--- src/rtl/bus_definitions.sv ---
// Shared types for the RegFile read-stream path: sweep FSM states and the
// word/address/last record that travels on the output stream.
package bus_definitions;

  localparam int RF_WS    = 4;
  localparam int RF_DEPTH = 8;
  localparam int RF_AS    = $clog2(RF_DEPTH);

  typedef enum logic [1:0] {
    IDLE = 2'd0,
    READ = 2'd1,
    HOLD = 2'd2,
    DONE = 2'd3
  } rf_stream_state_t;

  typedef struct packed {
    logic [RF_WS-1:0] data;
    logic [RF_AS-1:0] addr;
    logic             last;
  } rf_stream_word_t;

endpackage

--- src/rtl/rf_read_streamer_addr_seq.sv ---
// Window walker: current RegFile address (wrapping modulo DEPTH) and the
// number of words still to be read in the sweep.
module rf_addr_seq #(
  parameter int DEPTH = 8,
  parameter int AS    = $clog2(DEPTH)
) (
  input  logic          clk,
  input  logic          reset,
  input  logic          clear,
  input  logic          load,
  input  logic          dec,
  input  logic          step,
  input  logic [AS-1:0] load_addr,
  input  logic [AS:0]   load_count,
  output logic [AS-1:0] cur_addr,
  output logic          is_last
);

  localparam logic [AS:0]   FULL_COUNT = (AS+1)'(DEPTH);
  localparam logic [AS:0]   ONE_COUNT  = (AS+1)'(1);
  localparam logic [AS-1:0] TOP_ADDR   = AS'(DEPTH-1);
  localparam logic [AS-1:0] ONE_ADDR   = AS'(1);

  logic [AS:0] remaining;

  always_ff @(posedge clk or negedge reset) begin
    if (!reset) begin
      cur_addr  <= '0;
      remaining <= '0;
    end else if (clear) begin
      cur_addr  <= '0;
      remaining <= '0;
    end else if (load) begin
      cur_addr  <= load_addr;
      // A zero count means a full-bank sweep.
      remaining <= (load_count == '0) ? FULL_COUNT : load_count;
    end else begin
      if (dec) remaining <= remaining - ONE_COUNT;
      // Explicit compare keeps the wrap correct for non-power-of-2 depths.
      if (step) cur_addr <= (cur_addr == TOP_ADDR) ? '0 : cur_addr + ONE_ADDR;
    end
  end

  assign is_last = (remaining == ONE_COUNT);

endmodule

--- src/rtl/rf_read_streamer.sv ---
// Sweeps a window of RegFile addresses, one read per word, and presents each
// captured word on a valid/ready stream tagged with its address and a last flag.
//
// state | meaning
// IDLE  | waiting for start; stream empty
// READ  | rf_rd asserted for one cycle, word captured at the closing edge
// HOLD  | word presented on the stream until accepted downstream
// DONE  | one-cycle done pulse after the final word was accepted
module rf_read_streamer
  import bus_definitions::*;
#(
  parameter int WS    = RF_WS,
  parameter int DEPTH = RF_DEPTH,
  parameter int AS    = $clog2(DEPTH)
) (
  input  logic          clk,
  input  logic          reset,
  input  logic          start,
  input  logic [AS-1:0] base_addr,
  input  logic [AS:0]   count,
  input  logic          abort,
  output logic          busy,
  output logic          done,
  output logic          rf_rd,
  output logic [AS-1:0] rf_addr_rd,
  input  logic [WS-1:0] rf_data_rd,
  output logic          out_valid,
  input  logic          out_ready,
  output logic [WS-1:0] out_data,
  output logic [AS-1:0] out_addr,
  output logic          out_last
);

  rf_stream_state_t state;
  logic [AS-1:0]    cur_addr;
  logic             is_last;
  logic             accept;
  logic             seq_load;
  logic             seq_dec;
  logic             seq_step;

  // Acceptance uses only registered out_valid, so out_ready never reaches an output.
  assign accept   = (state == HOLD) && out_valid && out_ready;
  assign seq_load = (state == IDLE) && start && !abort;
  assign seq_dec  = (state == READ) && !abort;
  assign seq_step = accept && !out_last && !abort;

  rf_addr_seq #(
    .DEPTH (DEPTH),
    .AS    (AS)
  ) u_addr_seq (
    .clk        (clk),
    .reset      (reset),
    .clear      (abort),
    .load       (seq_load),
    .dec        (seq_dec),
    .step       (seq_step),
    .load_addr  (base_addr),
    .load_count (count),
    .cur_addr   (cur_addr),
    .is_last    (is_last)
  );

  assign busy       = (state != IDLE);
  assign done       = (state == DONE);
  assign rf_rd      = (state == READ);
  assign rf_addr_rd = (state == READ) ? cur_addr : '0;

  always_ff @(posedge clk or negedge reset) begin
    if (!reset) begin
      state     <= IDLE;
      out_valid <= 1'b0;
      out_data  <= '0;
      out_addr  <= '0;
      out_last  <= 1'b0;
    end else if (abort) begin
      state     <= IDLE;
      out_valid <= 1'b0;
    end else begin
      case (state)
        IDLE: if (start) state <= READ;
        READ: begin
          out_data  <= rf_data_rd;
          out_addr  <= cur_addr;
          out_last  <= is_last;
          out_valid <= 1'b1;
          state     <= HOLD;
        end
        HOLD: if (accept) begin
          out_valid <= 1'b0;
          state     <= out_last ? DONE : READ;
        end
        DONE:    state <= IDLE;
        default: state <= IDLE;
      endcase
    end
  end

endmodule
--- config.mk ---
export PLATFORM = ihp-sg13g2
export DESIGN_NAME = rf_read_streamer
export DESIGN_NICKNAME = d
export VERILOG_FILES = /design/src/rtl/bus_definitions.sv /design/src/rtl/rf_read_streamer_addr_seq.sv /design/src/rtl/rf_read_streamer.sv
export SDC_FILE = /design/constraint.sdc
export NUM_CORES = 1
export LEC_CHECK = 0
export ABC_AREA = 1
export BUFFER_PORTS_ARGS = -buffer_cell sg13g2_buf_2
export CORE_AREA = 18 18 81 84
export CTS_CLUSTER_SIZE = 5
export DETAILED_ROUTE_END_ITERATION = 7
export DIE_AREA = 0 0 99 102
export PLACE_DENSITY = 0.74
export SYNTH_ARGS = -nofsm -noshare
export SYNTH_HDL_FRONTEND = slang
export SYNTH_SLANG_ARGS = --single-unit
export TNS_END_PERCENT = 50
--- constraint.sdc ---
create_clock -name clk -period 1 [get_ports clk]
set_input_delay 0.2 -clock clk [delete_from_list [all_inputs] [get_ports clk]]
set_output_delay 0.2 -clock clk [all_outputs]
set_load 0.005 [all_outputs]
## Yosys cells after proc, flatten, opt, wreduce, memory -nomap -nowiden

Cells that the tools add are included.

| word-level totals | value |
|---|---|
| bits in registers | 18 |
| bits in latches | 0 |
| memory bits (writable) | 0 |
| memory bits (read-only) | 0 |
| input port bits | 16 |
| output and inout port bits | 15 |
| word-level logic and storage cells | 52 |
| memories kept | 0 |

| operators by class | value |
|---|---|
| add/sub/neg operators | 2 |
| multiply operators | 0 |
| divide/modulo/power cells | 0 |
| order comparisons | 0 |
| equal/unequal tests | 7 |
| shifts and indexed selects | 0 |
| mux-type cells | 17 |
| bitwise logic cells | 1 |
| reduce and logical (&&, ||, !) cells | 18 |

Operator list:

| kind | count |
|---|---|
| two-way mux 4 bit | 4 |
| two-way mux 3 bit | 5 |
| nonzero test 3 bit | 3 |
| two-way mux 2 bit | 4 |
| one-hot mux 2 bit (4 select lines) | 1 |
| logical AND 1 bit | 7 |
| != test 3 bit (second input constant) | 2 |
| AND reduction 2 bit | 3 |
| equality test 2 bit (second input constant) | 2 |
| equality test 4 x 1 -> 1 bit (second input constant) | 1 |
| logical NOT 4 bit | 1 |
| subtractor 4 x 1 -> 4 bit (second input constant) | 1 |
| adder 3 x 1 -> 3 bit (second input constant) | 1 |
| equality test 3 bit (second input constant) | 1 |
| equality test 2 x 1 -> 1 bit (second input constant) | 1 |
| logical NOT 1 bit | 2 |
| logical NOT 2 bit | 1 |
| two-way mux 1 bit | 2 |
| one-hot mux 1 bit (2 select lines) | 1 |
| nonzero test 2 bit | 1 |
| NOT 1 bit | 1 |

## Logic depth before layout (Yosys ltp)

Gate-level depths: netlist (run 1).

| logic depth | value |
|---|---|
| word-level depth | 8 |
| depth in mapped cells | 8 |
| gate-level depth less buffers | 8 |

## By module

A second synthesis (run 1) with hierarchy kept.

| second synthesis, totals | value |
|---|---|
| cells, all modules | 144 |
| area, all modules | 1890.6 um^2 |

Modules (own cells, without submodules):

| module | times used | cells an instance | area each (um^2) | seq. area each (um^2) |
|---|---|---|---|---|
| rf_read_streamer | 1 | 76 | 1025.1 | 538.9 |
| rf_addr_seq | 1 | 68 | 865.5 | 342.9 |

## Worst setup path before layout (run 1)

Ideal clock, no wire load.

| timing path | value |
|---|---|
| kind | register -> register |
| start | reg state[0] |
| end | reg out_data[3] |
| setup time | 118 ps |
| arrival time | 693 ps |
| required time | 882 ps |
| slack | 189 ps |
| stages on the path, launching flop included | 7 |
| path buffers | 2 |
| period minus slack after synthesis | 811 ps |
| cells stage by stage | dfrbpq_1 > inv_4 > nor2_2 > nand2b_2 > buf_4 > buf_8 > mux2_1 |

| on the way | value |
|---|---|
| word-level cells in the longest chain between the ends | 2 |

Ends and longest elaborated chain:

| what | line | source |
|---|---|---|
| start: declaration | rf_read_streamer.sv:34 | `rf_stream_state_t state;` |
| start signal: assignment | rf_read_streamer.sv:91 | `state <= out_last ? DONE : READ;` |
| equality test 2 x 1 -> 1 bit | -- |  |
| via rf_rd | rf_read_streamer.sv:24 | `output logic rf_rd,` |
| AND reduction 2 bit (no line) | -- |  |
| end signal: assignment | rf_read_streamer.sv:83 | `out_data <= rf_data_rd;` |
| end: declaration | rf_read_streamer.sv:29 | `output logic [WS-1:0] out_data,` |

The timed path passes the listed nets, and every way through them passes these cells.
A chain may end at the register's enable or synchronous reset.

## Worst setup path in the final report (run 1)

| timing path | value |
|---|---|
| start | reg state[0] |
| end | reg out_data[3] |

| on the way | value |
|---|---|
| word-level cells in the longest chain between the ends | 2 |

Ends and longest elaborated chain:

| what | line | source |
|---|---|---|
| equality test 2 x 1 -> 1 bit | rf_read_streamer.sv:80 | `case (state)` |
| AND reduction 2 bit (no line) | -- |  |

No other way between the ends.

==> results by group, run 1 <==
Clocking
  • CTS root buffer: buf_2
  • Hold_buf cts: 0
  • Num CTS Buffers: 5
  • Clock slew at reported path FFs: 0.06 ns
  • Clock buffer depth: 2
  • H-tree depth: 2
  • CTS tree: done
  • Clock Latency Late Sink: 0.20 ns
  • CTS sink count: 18

Setup path
  • Critical Path RT: 1.08 ns
  • Crit path DAT: 1.02 ns
  • Critical-path maximum fanout: 8
  • Crit path kind: reg2reg
  • Worst setup EP type: flop
  • Critical path launch point type: flop

Layout
  • Share of layout cells above drive strength 1: 0.298
  • # diodes: 0
  • Final Cell Area: 0.00224 mm^2
  • Nets: 194
  • Layout area overhead: 20.9%

Global route
  • Total track usage: 0.0561
  • Vias in the first global route: 978
  • Initial antenna violation count: 0
  • Largest net degree at the start of global routing: 9
  • Global route overflow: 0
  • First-pass GRT wire length: 6.16 mm

STA
  • Relative slew margins: 0.931
  • Setup violations, final: 0
  • Shortest period the worst path allows: 0.940 ns
  • Measured slew at the worst slew-check pin: 0.172 ns
  • Fin Clk Skew: 0.0127 ns
  • Setup TNS: 0 ns
  • Max-fanout violation count: 0
  • Tcrit/Tclk final: 0.940
  • Max frequency: 1.06 GHz
  • Slew Limit Fails: 0
  • Final hold vios: 0

Placement
  • GPL Wtd Cong: 0.482
  • Port Buffers: 30
  • DP Area: 0.00214 mm^2
  • Post-DP HPWL: 2.98 mm

Synth
  • Syn nets: 148
  • Commonest cells post-synth: nand2_1, dfrbpq_1, inv_1, nor2_1, nand3_1
  • Cell accounting for the most synthesized area: dfrbpq_1
  • Yosys reg bits: 18
  • Syn_area_per_cell: 14.0 um^2
  • Register area share after synthesis: 0.476
  • Synth Flop Type: dfrbpq_1
  • Top cells by area, synth: dfrbpq_1, nand2_1, inv_1
  • Most common cell in the netlist: nand2_1
  • Synth top area share: 0.476
  • Cells after synthesis: 132
  • Ys Warns: 1
  • Cell Area, Synth: 0.00185 mm^2
  • Synth cell types: 22

Route
  • Detailed Routing Iterations Pass 1: 4
  • Post-route ant nets: 0
  • Vias per cell: 5.42
  • Residual DRC count: 0
  • DRT iter0 DRCs: 43
  • Routed len/inst: 21.2 um
  • Routed Wire Length: 3.78 mm
  • Vias: 965

Flow run
  • Maxcap violations: 0

Power and ir drop
  • Maximum VDD drop: 10.6 mV
  • PD cells: 832 mW/mm^2
  • Leakage: 116 nW

Min path
  • Worst Hold Class: in2reg

Floorplan
  • Tap cells: 0
  • Die height: 102 um
  • Die Area: 0.0101 mm^2
  • Core Region: 0.00401 mm^2
  • Io pins: 31
  • Initial Util: 0.462
  • Die Wd: 99 um
  • Row count: 17

Status
  • Status: complete, no violations
critical path: stages (launching register included):
cell and delay [ns]:
dfrbpq_2 0.22, inv_4 0.04, nor2_2 0.08, buf_2 0.11, nand2b_2 0.11, buf_4 0.13, mux2_1 0.14
state kept, by name, summed over array words and instances, names as in the netlist:
| name | count |
|---|---|
| out_data | 4 |
| u_addr_seq.remaining | 4 |
| out_addr | 3 |
| u_addr_seq.cur_addr | 3 |
| state | 2 |
| out_last | 1 |
| out_valid | 1 |
logic make-up (layout without fill, tap and decap cells):
| logic type | count (synthesis) | in the layout | share of synthesized area |
|---|---|---|---|
| AOI/OAI and AO/OA | 13 | 13 | 0.0666 |
| and+or+nand+nor | 76 | 76 | 0.333 |
| xor gates and xnor gates | 1 | 1 | 0.00784 |
| muxes | 4 | 4 | 0.0392 |
| buffers and inverters | 20 | 66 | 0.0774 |
| DFF | 18 | 18 | 0.476 |
through the flow:
| step | power (mW) | hold slack, ns | worst slack [ns] | util | cells |
|---|---|---|---|---|---|
| floorplan | 1.42 | 0.274 | 0.189 | - | 132 |
| finish | 1.86 | 0.198 | 0.0602 | 0.558 | 178 |
| global placement | 1.58 | 0.281 | 0.0649 | 0.533 | 166 |
| detailed placement | 1.59 | 0.280 | 0.0329 | 0.533 | 166 |
| global route | 1.96 | 0.184 | -0.00763 | 0.558 | 178 |
| CTS | 1.87 | 0.195 | 0.0462 | 0.550 | 174 |
layer usage:
layer,routed length (um),global-route usage,vias up
Metal5,0,0,-
Metal4,60,0,0
Metal3,1720,0.0899,12
Metal2,2000,0.139,436
Metal1,-,-,517
path summary, 6_finish.rpt:
check,startpoint,to,slack [ns],depth (start not counted)
worst max register to register,state[0],out_data[3],0.06,6
min in group asynchronous,reset,u_addr_seq.remaining[1],0.23,1
worst min register to register,out_addr[0],out_addr[0],0.30,2
worst max-delay path,state[0],out_data[3],0.06,6
max in group asynchronous,reset,out_valid,0.55,2
worst min-delay path,rf_data_rd[1],out_data[1],0.20,2
report_power, final:
group | switching (mW) | internal [mW]
clock | 0.173 | 0.106
sequential | 0.0645 | 1.15
combinational | 0.192 | 0.175
final cells by class:
cell class / count / area (um^2)
fillers: 257 / 1770
flip-flops and latches: 18 / 885
multi-input cells: 94 / 827
repair buffers: 41 / 363
inverters: 18 / 107
clock buffers: 5 / 45.4
clock inverters: 2 / 10.9
timing repair:
action / in CTS / in global routing
pin swaps: 1 / 0
gates resized for setup: 1 / 2
setup buffers: 1 / 4
setup endpoints to repair: 3 / 9
cells in the final DEF (no fill, tap or decap), types with 2 or more instances in the layout:
master / Yosys / final
nand3_1: 8 / 8
inv_1: 16 / 17
dfrbpq_1: 18 / 16
nand2_1: 45 / 45
nor2_1: 10 / 10
a21oi_1: 6 / 6
nor2_2: 4 / 4
nand2_2: 3 / 3
dfrbpq_2: 0 / 2
buf_2: 0 / 37
buf_1: 0 / 8
o21ai_1: 6 / 6
mux2_1: 4 / 4
inv_2: 1 / 2
Power figures use the tool's default switching activity.
==> run 2, diff against run 1 <==
- CTS_BUF_LIST: unset -> sg13g2_buf_8 sg13g2_buf_16
- clock period: 1 -> 0.9 ns (I/O delays scaled with it)
==> run 2 against run 1 <==
Final cell count shrank 0.56%; core utilization grew 2.6 points; clock power is 130% higher; die area stayed put; critical path depth increased by 1; via count down 2.0%; register-to-register slack lost 0.03 ns; sequential share of layout area down 1.7 points; worst setup slack lost 0.025 ns; largest cell class unchanged; highest routed layer unchanged.
==> results by group, run 2 (same netlist as run 1, synthesis figures left out) <==
Global route
  • Initial antenna violation count: 0
  • Vias in the first global route: 948
  • First-pass GRT wire length: 5.90 mm
  • Largest net degree at the start of global routing: 9
  • Global route overflow: 0
  • Total track usage: 0.0548

Floorplan
  • Row count: 17
  • Initial Util: 0.462
  • Die Wd: 99 um
  • Core Region: 0.00401 mm^2
  • Die Area: 0.0101 mm^2
  • Io pins: 31
  • Tap cells: 0
  • Die height: 102 um

Setup path
  • Cell Chain, Critical Path: buf_1 -> nor2_2 -> nand2_2 -> buf_8 -> a21oi_1 -> nand2_1 -> nand2_1
  • Worst setup EP type: flop
  • Crit path DAT: 0.89 ns
  • Critical path's largest stage delay: 0.19 ns
  • Crit-path most repeated cell: nand2_1
  • Critical-path maximum fanout: 5
  • Crit path kind: reg2reg
  • Family with the most delay on the worst path: simple AND/OR/NAND/NOR gates
  • CP max-delay cell: dfrbpq_2
  • Critical path launch point type: flop
  • Critical Path RT: 0.93 ns
  • Worst path bufs/invs: 2

STA
  • Relative slew margins: 0.945
  • Measured slew at the worst slew-check pin: 0.138 ns
  • Max-fanout violation count: 0
  • Max frequency: 1.16 GHz
  • Hold WS: 0.236 ns
  • Shortest period the worst path allows: 0.865 ns
  • Final hold vios: 0
  • RSZ-0062 raised after global routing: yes
  • Fin Clk Skew: 0.00326 ns
  • Setup violations, final: 0
  • Tcrit/Tclk final: 0.961
  • Slew Limit Fails: 0

Route
  • Routed wl Metal3: 1.61 mm
  • Vias per cell: 5.34
  • Routed Wire Length: 3.67 mm
  • DRT Metal2 WL: 2.00 mm
  • DRT iter0 DRCs: 97
  • Residual DRC count: 0
  • Post-route ant nets: 0
  • Vias: 946
  • Metal4 wire len: 63 um
  • Detailed Routing Iterations Pass 1: 4
  • Routed len/inst: 20.7 um

Placement
  • Post-DP HPWL: 2.94 mm
  • GPL Wtd Cong: 0.474
  • Placed Cells: 168
  • Port Buffers: 30

Layout
  • Share of layout cells above drive strength 1: 0.333
  • Nets: 193
  • Commonest non-fill, non-tap cell in the layout: nand2_1
  • Post-route insts no fill: 177
  • Layout area overhead: 26.4%
  • # diodes: 0
  • Commonest non-fill, non-tap cells in the layout: nand2_1, buf_2, inv_1, dfrbpq_1
  • Regs by FF count: out_data (4), u_addr_seq.remaining (4)

Status
  • Status: complete, no violations

Flow run
  • Maxcap violations: 0

Min path
  • Worst Hold Class: in2reg

Clocking
  • Num CTS Buffers: 5
  • CTS tree: done
  • Clock buffer depth: 2
  • H-tree depth: 2
  • Clock Latency Late Sink: 0.14 ns
  • CTS root buffer: buf_8
  • Clock slew at reported path FFs: 0.03 ns
  • CTS sink count: 18

Power and ir drop
  • Maximum VDD drop: 14.3 mV
  • Leakage: 116 nW
  • Total power: 2.41 mW
  • PD cells: 1030 mW/mm^2
-- run 2: worst reg2reg max path, delay by kind of cell (launching register included) --
family | cells | stage delay [ns]
buf+inv | 2 | 0.20
flops | 1 | 0.19
compound gates | 1 | 0.09
simple gates | 4 | 0.27
-- run 2: worst paths after layout --
path,start,to,slack [ns],cells after the start
setup / recovery,state[0],u_addr_seq.cur_addr[1],0.04,7
hold / removal,rf_data_rd[1],out_data[1],0.24,2
setup reg to reg,state[0],u_addr_seq.cur_addr[1],0.04,7
hold reg to reg,out_addr[1],out_addr[1],0.29,2
max in group asynchronous,reset,out_data[0],0.41,2
min in group asynchronous,reset,u_addr_seq.remaining[0],0.30,1
-- run 2: layout make-up --
type                            instances  area (um^2)
Sequential cell                        18          885
Inverter                               18          107
Fill cell                             235         1670
Timing Repair Buffer                   40          379
Clock buffer                            5          118
Clock inverter                          2         10.9
Multi-Input combinational cell         94          842
-- run 2: routing by layer --
metal   global-route usage  share of wire  vias to the layer above
Metal1                   -              -                      515
Metal2               0.136           0.54                      412
Metal3              0.0877           0.44                       19
Metal4                   0          0.017                        0
Metal5                   0              0                        -
-- run 2: stage by stage --
step / TNS (ns) / utilization / area [um^2] / setup slack (ns)
6_report: 0 / 0.584 / 2340 / 0.0351
5_1_grt: -0.200 / 0.584 / 2340 / -0.0370
4_1_cts: 0 / 0.575 / 2300 / 0.000967
3_5_place_dp: 0 / 0.541 / 2170 / 0.00320
3_3_place_gp: 0 / 0.541 / 2170 / 0.0442
2_1_floorplan: 0 / - / 1850 / 0.0892
-- run 2: report_power, final --
group	internal, mW	switching, mW
logic	0.201	0.214
registers	1.29	0.0711
clock network	0.415	0.221
-- run 2: what timing repair did --
action	4_1_cts	5_1_grt
pin swaps	1	4
setup endpoints to repair	4	10
setup buffers	0	2
hold buffers	0	0
gates resized for setup	3	5
endpoints found under the hold margin	0	0
==> run 3, diff against run 2 <==
- SETUP_SLACK_MARGIN: unset -> 0.15
==> run 3 against run 2 <==
Sequential share of layout area fell by 1.8 points; largest cell class unchanged; combinational power rose by 9.7%; critical path type unchanged; hold slack improved by 0.0053 ns; first-iteration DRC count rose by 2.1%.
==> results by group, run 3 (same netlist as run 1, synthesis figures left out) <==
Floorplan
  • Initial Util: 0.462
  • Tap cells: 0
  • Row count: 17
  • Die Area: 0.0101 mm^2
  • Core Region: 0.00401 mm^2
  • Die Wd: 99 um
  • Io pins: 31
  • Die height: 102 um

Route
  • Vias: 978
  • Residual DRC count: 0
  • Post-route ant nets: 0
  • Vias per cell: 5.32
  • Routed Wire Length: 3.93 mm
  • Routed len/inst: 21.3 um
  • DRT iter0 DRCs: 99
  • Detailed Routing Iterations Pass 1: 4

Setup path
  • Crit path kind: reg2reg
  • Critical Path RT: 0.93 ns
  • Worst R2R Path Depth: 9
  • Worst reg-to-reg setup slack: 0.02 ns
  • Critical path launch point type: flop
  • Worst setup EP type: flop
  • Critical path's largest stage delay: 0.20 ns
  • FF-to-FF End: u_addr_seq.cur_addr[1]
  • Worst path bufs/invs: 3
  • Cell Chain, Critical Path: buf_2 -> nor2_2 -> nand2_2 -> buf_8 -> buf_8 -> nor2_2 -> a21oi_2 -> nand2_2 -> nand2_2
  • Crit path DAT: 0.91 ns
  • Family with the most delay on the worst path: simple AND/OR/NAND/NOR gates
  • RR Startpoint: state[0]
  • CP max-delay cell: dfrbpq_2
  • Crit-path most repeated cell: nand2_2
  • Critical-path maximum fanout: 4

Layout
  • Area of the multi-input gates: 880 um^2
  • # diodes: 0
  • Fillers: 214
  • Layout area overhead: 32.6%
  • Commonest non-fill, non-tap cells in the layout: nand2_1, buf_2, dfrbpq_1, inv_1
  • Post-route insts no fill: 184
  • Sequential cell area: 885 um^2
  • Regs by FF count: out_data (4), u_addr_seq.remaining (4)
  • Final Core Density: 0.613
  • Share of layout cells above drive strength 1: 0.397
  • Commonest non-fill, non-tap cell in the layout: nand2_1
  • Nets: 200

Clocking
  • Clock slew at reported path FFs: 0.03 ns
  • H-tree depth: 2
  • Clock buffer depth: 2
  • Num CTS Buffers: 5
  • CTS tree: done
  • CTS sink count: 18
  • CTS root buffer: buf_8
  • Clock Latency Late Sink: 0.14 ns
  • Hold_buf cts: 0

Global route
  • Initial antenna violation count: 0
  • Total track usage: 0.0577
  • First-pass GRT wire length: 6.29 mm
  • Global route overflow: 0
  • Vias in the first global route: 1036
  • Largest net degree at the start of global routing: 9

STA
  • Measured slew at the worst slew-check pin: 0.150 ns
  • Max frequency: 1.14 GHz
  • Max-fanout violation count: 0
  • RSZ-0062 raised after global routing: yes
  • Fin Clk Skew: 0.00302 ns
  • Shortest period the worst path allows: 0.879 ns
  • Slew Limit Fails: 0
  • Setup violations, final: 0
  • Relative slew margins: 0.940
  • Setup TNS: 0 ns
  • Final hold vios: 0
  • Setup WS post-layout: 0.0215 ns
  • Tcrit/Tclk final: 0.976

Power and ir drop
  • Clock share of power: 0.260
  • PD cells: 998 mW/mm^2
  • Leakage: 114 nW
  • Combinational share of power: 0.185
  • Total power: 2.45 mW
  • Switching Fraction: 0.215
  • NetSw: 0.526 mW
  • Pint: 1.92 mW
  • Share of power burned in registers: 0.555
  • Maximum VDD drop: 4.87 mV

Min path
  • Worst Hold Class: in2reg
  • Hold Crit Endpoint: out_data[2]
  • Worst Hold Path Cells: 2
  • Hold Startpoint: rf_data_rd[2]

Status
  • Status: complete, no violations

Placement
  • Port Buffers: 30
  • Placed Cells: 169
  • Post-DP HPWL: 2.89 mm
  • Dpl ws: -0.0146 ns
  • GPL Wtd Cong: 0.475

Flow run
  • Maxcap violations: 0
[run 3: cell types whose count changed in the layout (fill, tap and decap cells not counted), moves of 3 or more]
cell	change
nand2_2	+5
buf_1	+4
buf_2	+3
nand2_1	-5
a21oi_2	+3
a21oi_1	-3
[run 3: final cells by class]
class | instances | area share
clock buffers | 5 | 0.0480
clock inverters | 2 | 0.00443
inverters | 18 | 0.0480
multi-input cells | 94 | 0.358
flip-flops and latches | 18 | 0.360
repair buffers | 47 | 0.181
[run 3: worst reg2reg max path: cells and delay by family, from the launching register on]
family | cells | stage delay [ns]
simple gates | 5 | 0.27
flops | 1 | 0.20
compound gates | 1 | 0.04
buf+inv | 3 | 0.25
[run 3: worst max path at each step]
stage	startpoint	endpoint	slack (ns)	cells after the start
2_1_floorplan	state[0]	out_data[3]	0.11	6
3_3_place_gp	start	u_addr_seq.remaining[2]	0.02	9
3_5_place_dp	start	u_addr_seq.cur_addr[1]	-0.01	9
4_1_cts	state[0]	rf_addr_rd[1]	0.02	5
5_1_grt	state[0]	rf_addr_rd[1]	-0.04	5
6_report	state[0]	u_addr_seq.cur_addr[1]	0.02	9
[run 3: stage by stage]
step	hold slack [ns]	instance area, um^2
finish	0.241	2460
CTS	0.236	2410
detailed placement	0.280	2170
floorplan	0.274	1860
global placement	0.279	2170
global route	0.239	2460
[run 3: layer usage]
| layer | global-route usage | vias up | wire length [um] | share of wire |
|---|---|---|---|---|
| Metal2 | 0.153 | 418 | 2230 | 0.57 |
| Metal4 | 0.00423 | 0 | 121 | 0.031 |
| Metal5 | 0 | - | 0 | 0 |
| Metal3 | 0.0814 | 27 | 1580 | 0.40 |
| Metal1 | - | 533 | - | - |
[run 3: timing repair]
item	CTS	global route
setup buffers	6	2
setup endpoints to repair	20	23
pin swaps	4	7
gates resized for setup	13	9
[run 3: power groups by stage]
stage / clock network, mW / logic (mW) / registers [mW]
after CTS: 0.647 / 0.437 / 1.36
after global routing: 0.684 / 0.512 / 1.37
after floorplan: 0 / 0.229 / 1.36
after global placement: 0 / 0.392 / 1.36
final: 0.636 / 0.454 / 1.36
after detailed placement: 0 / 0.401 / 1.37
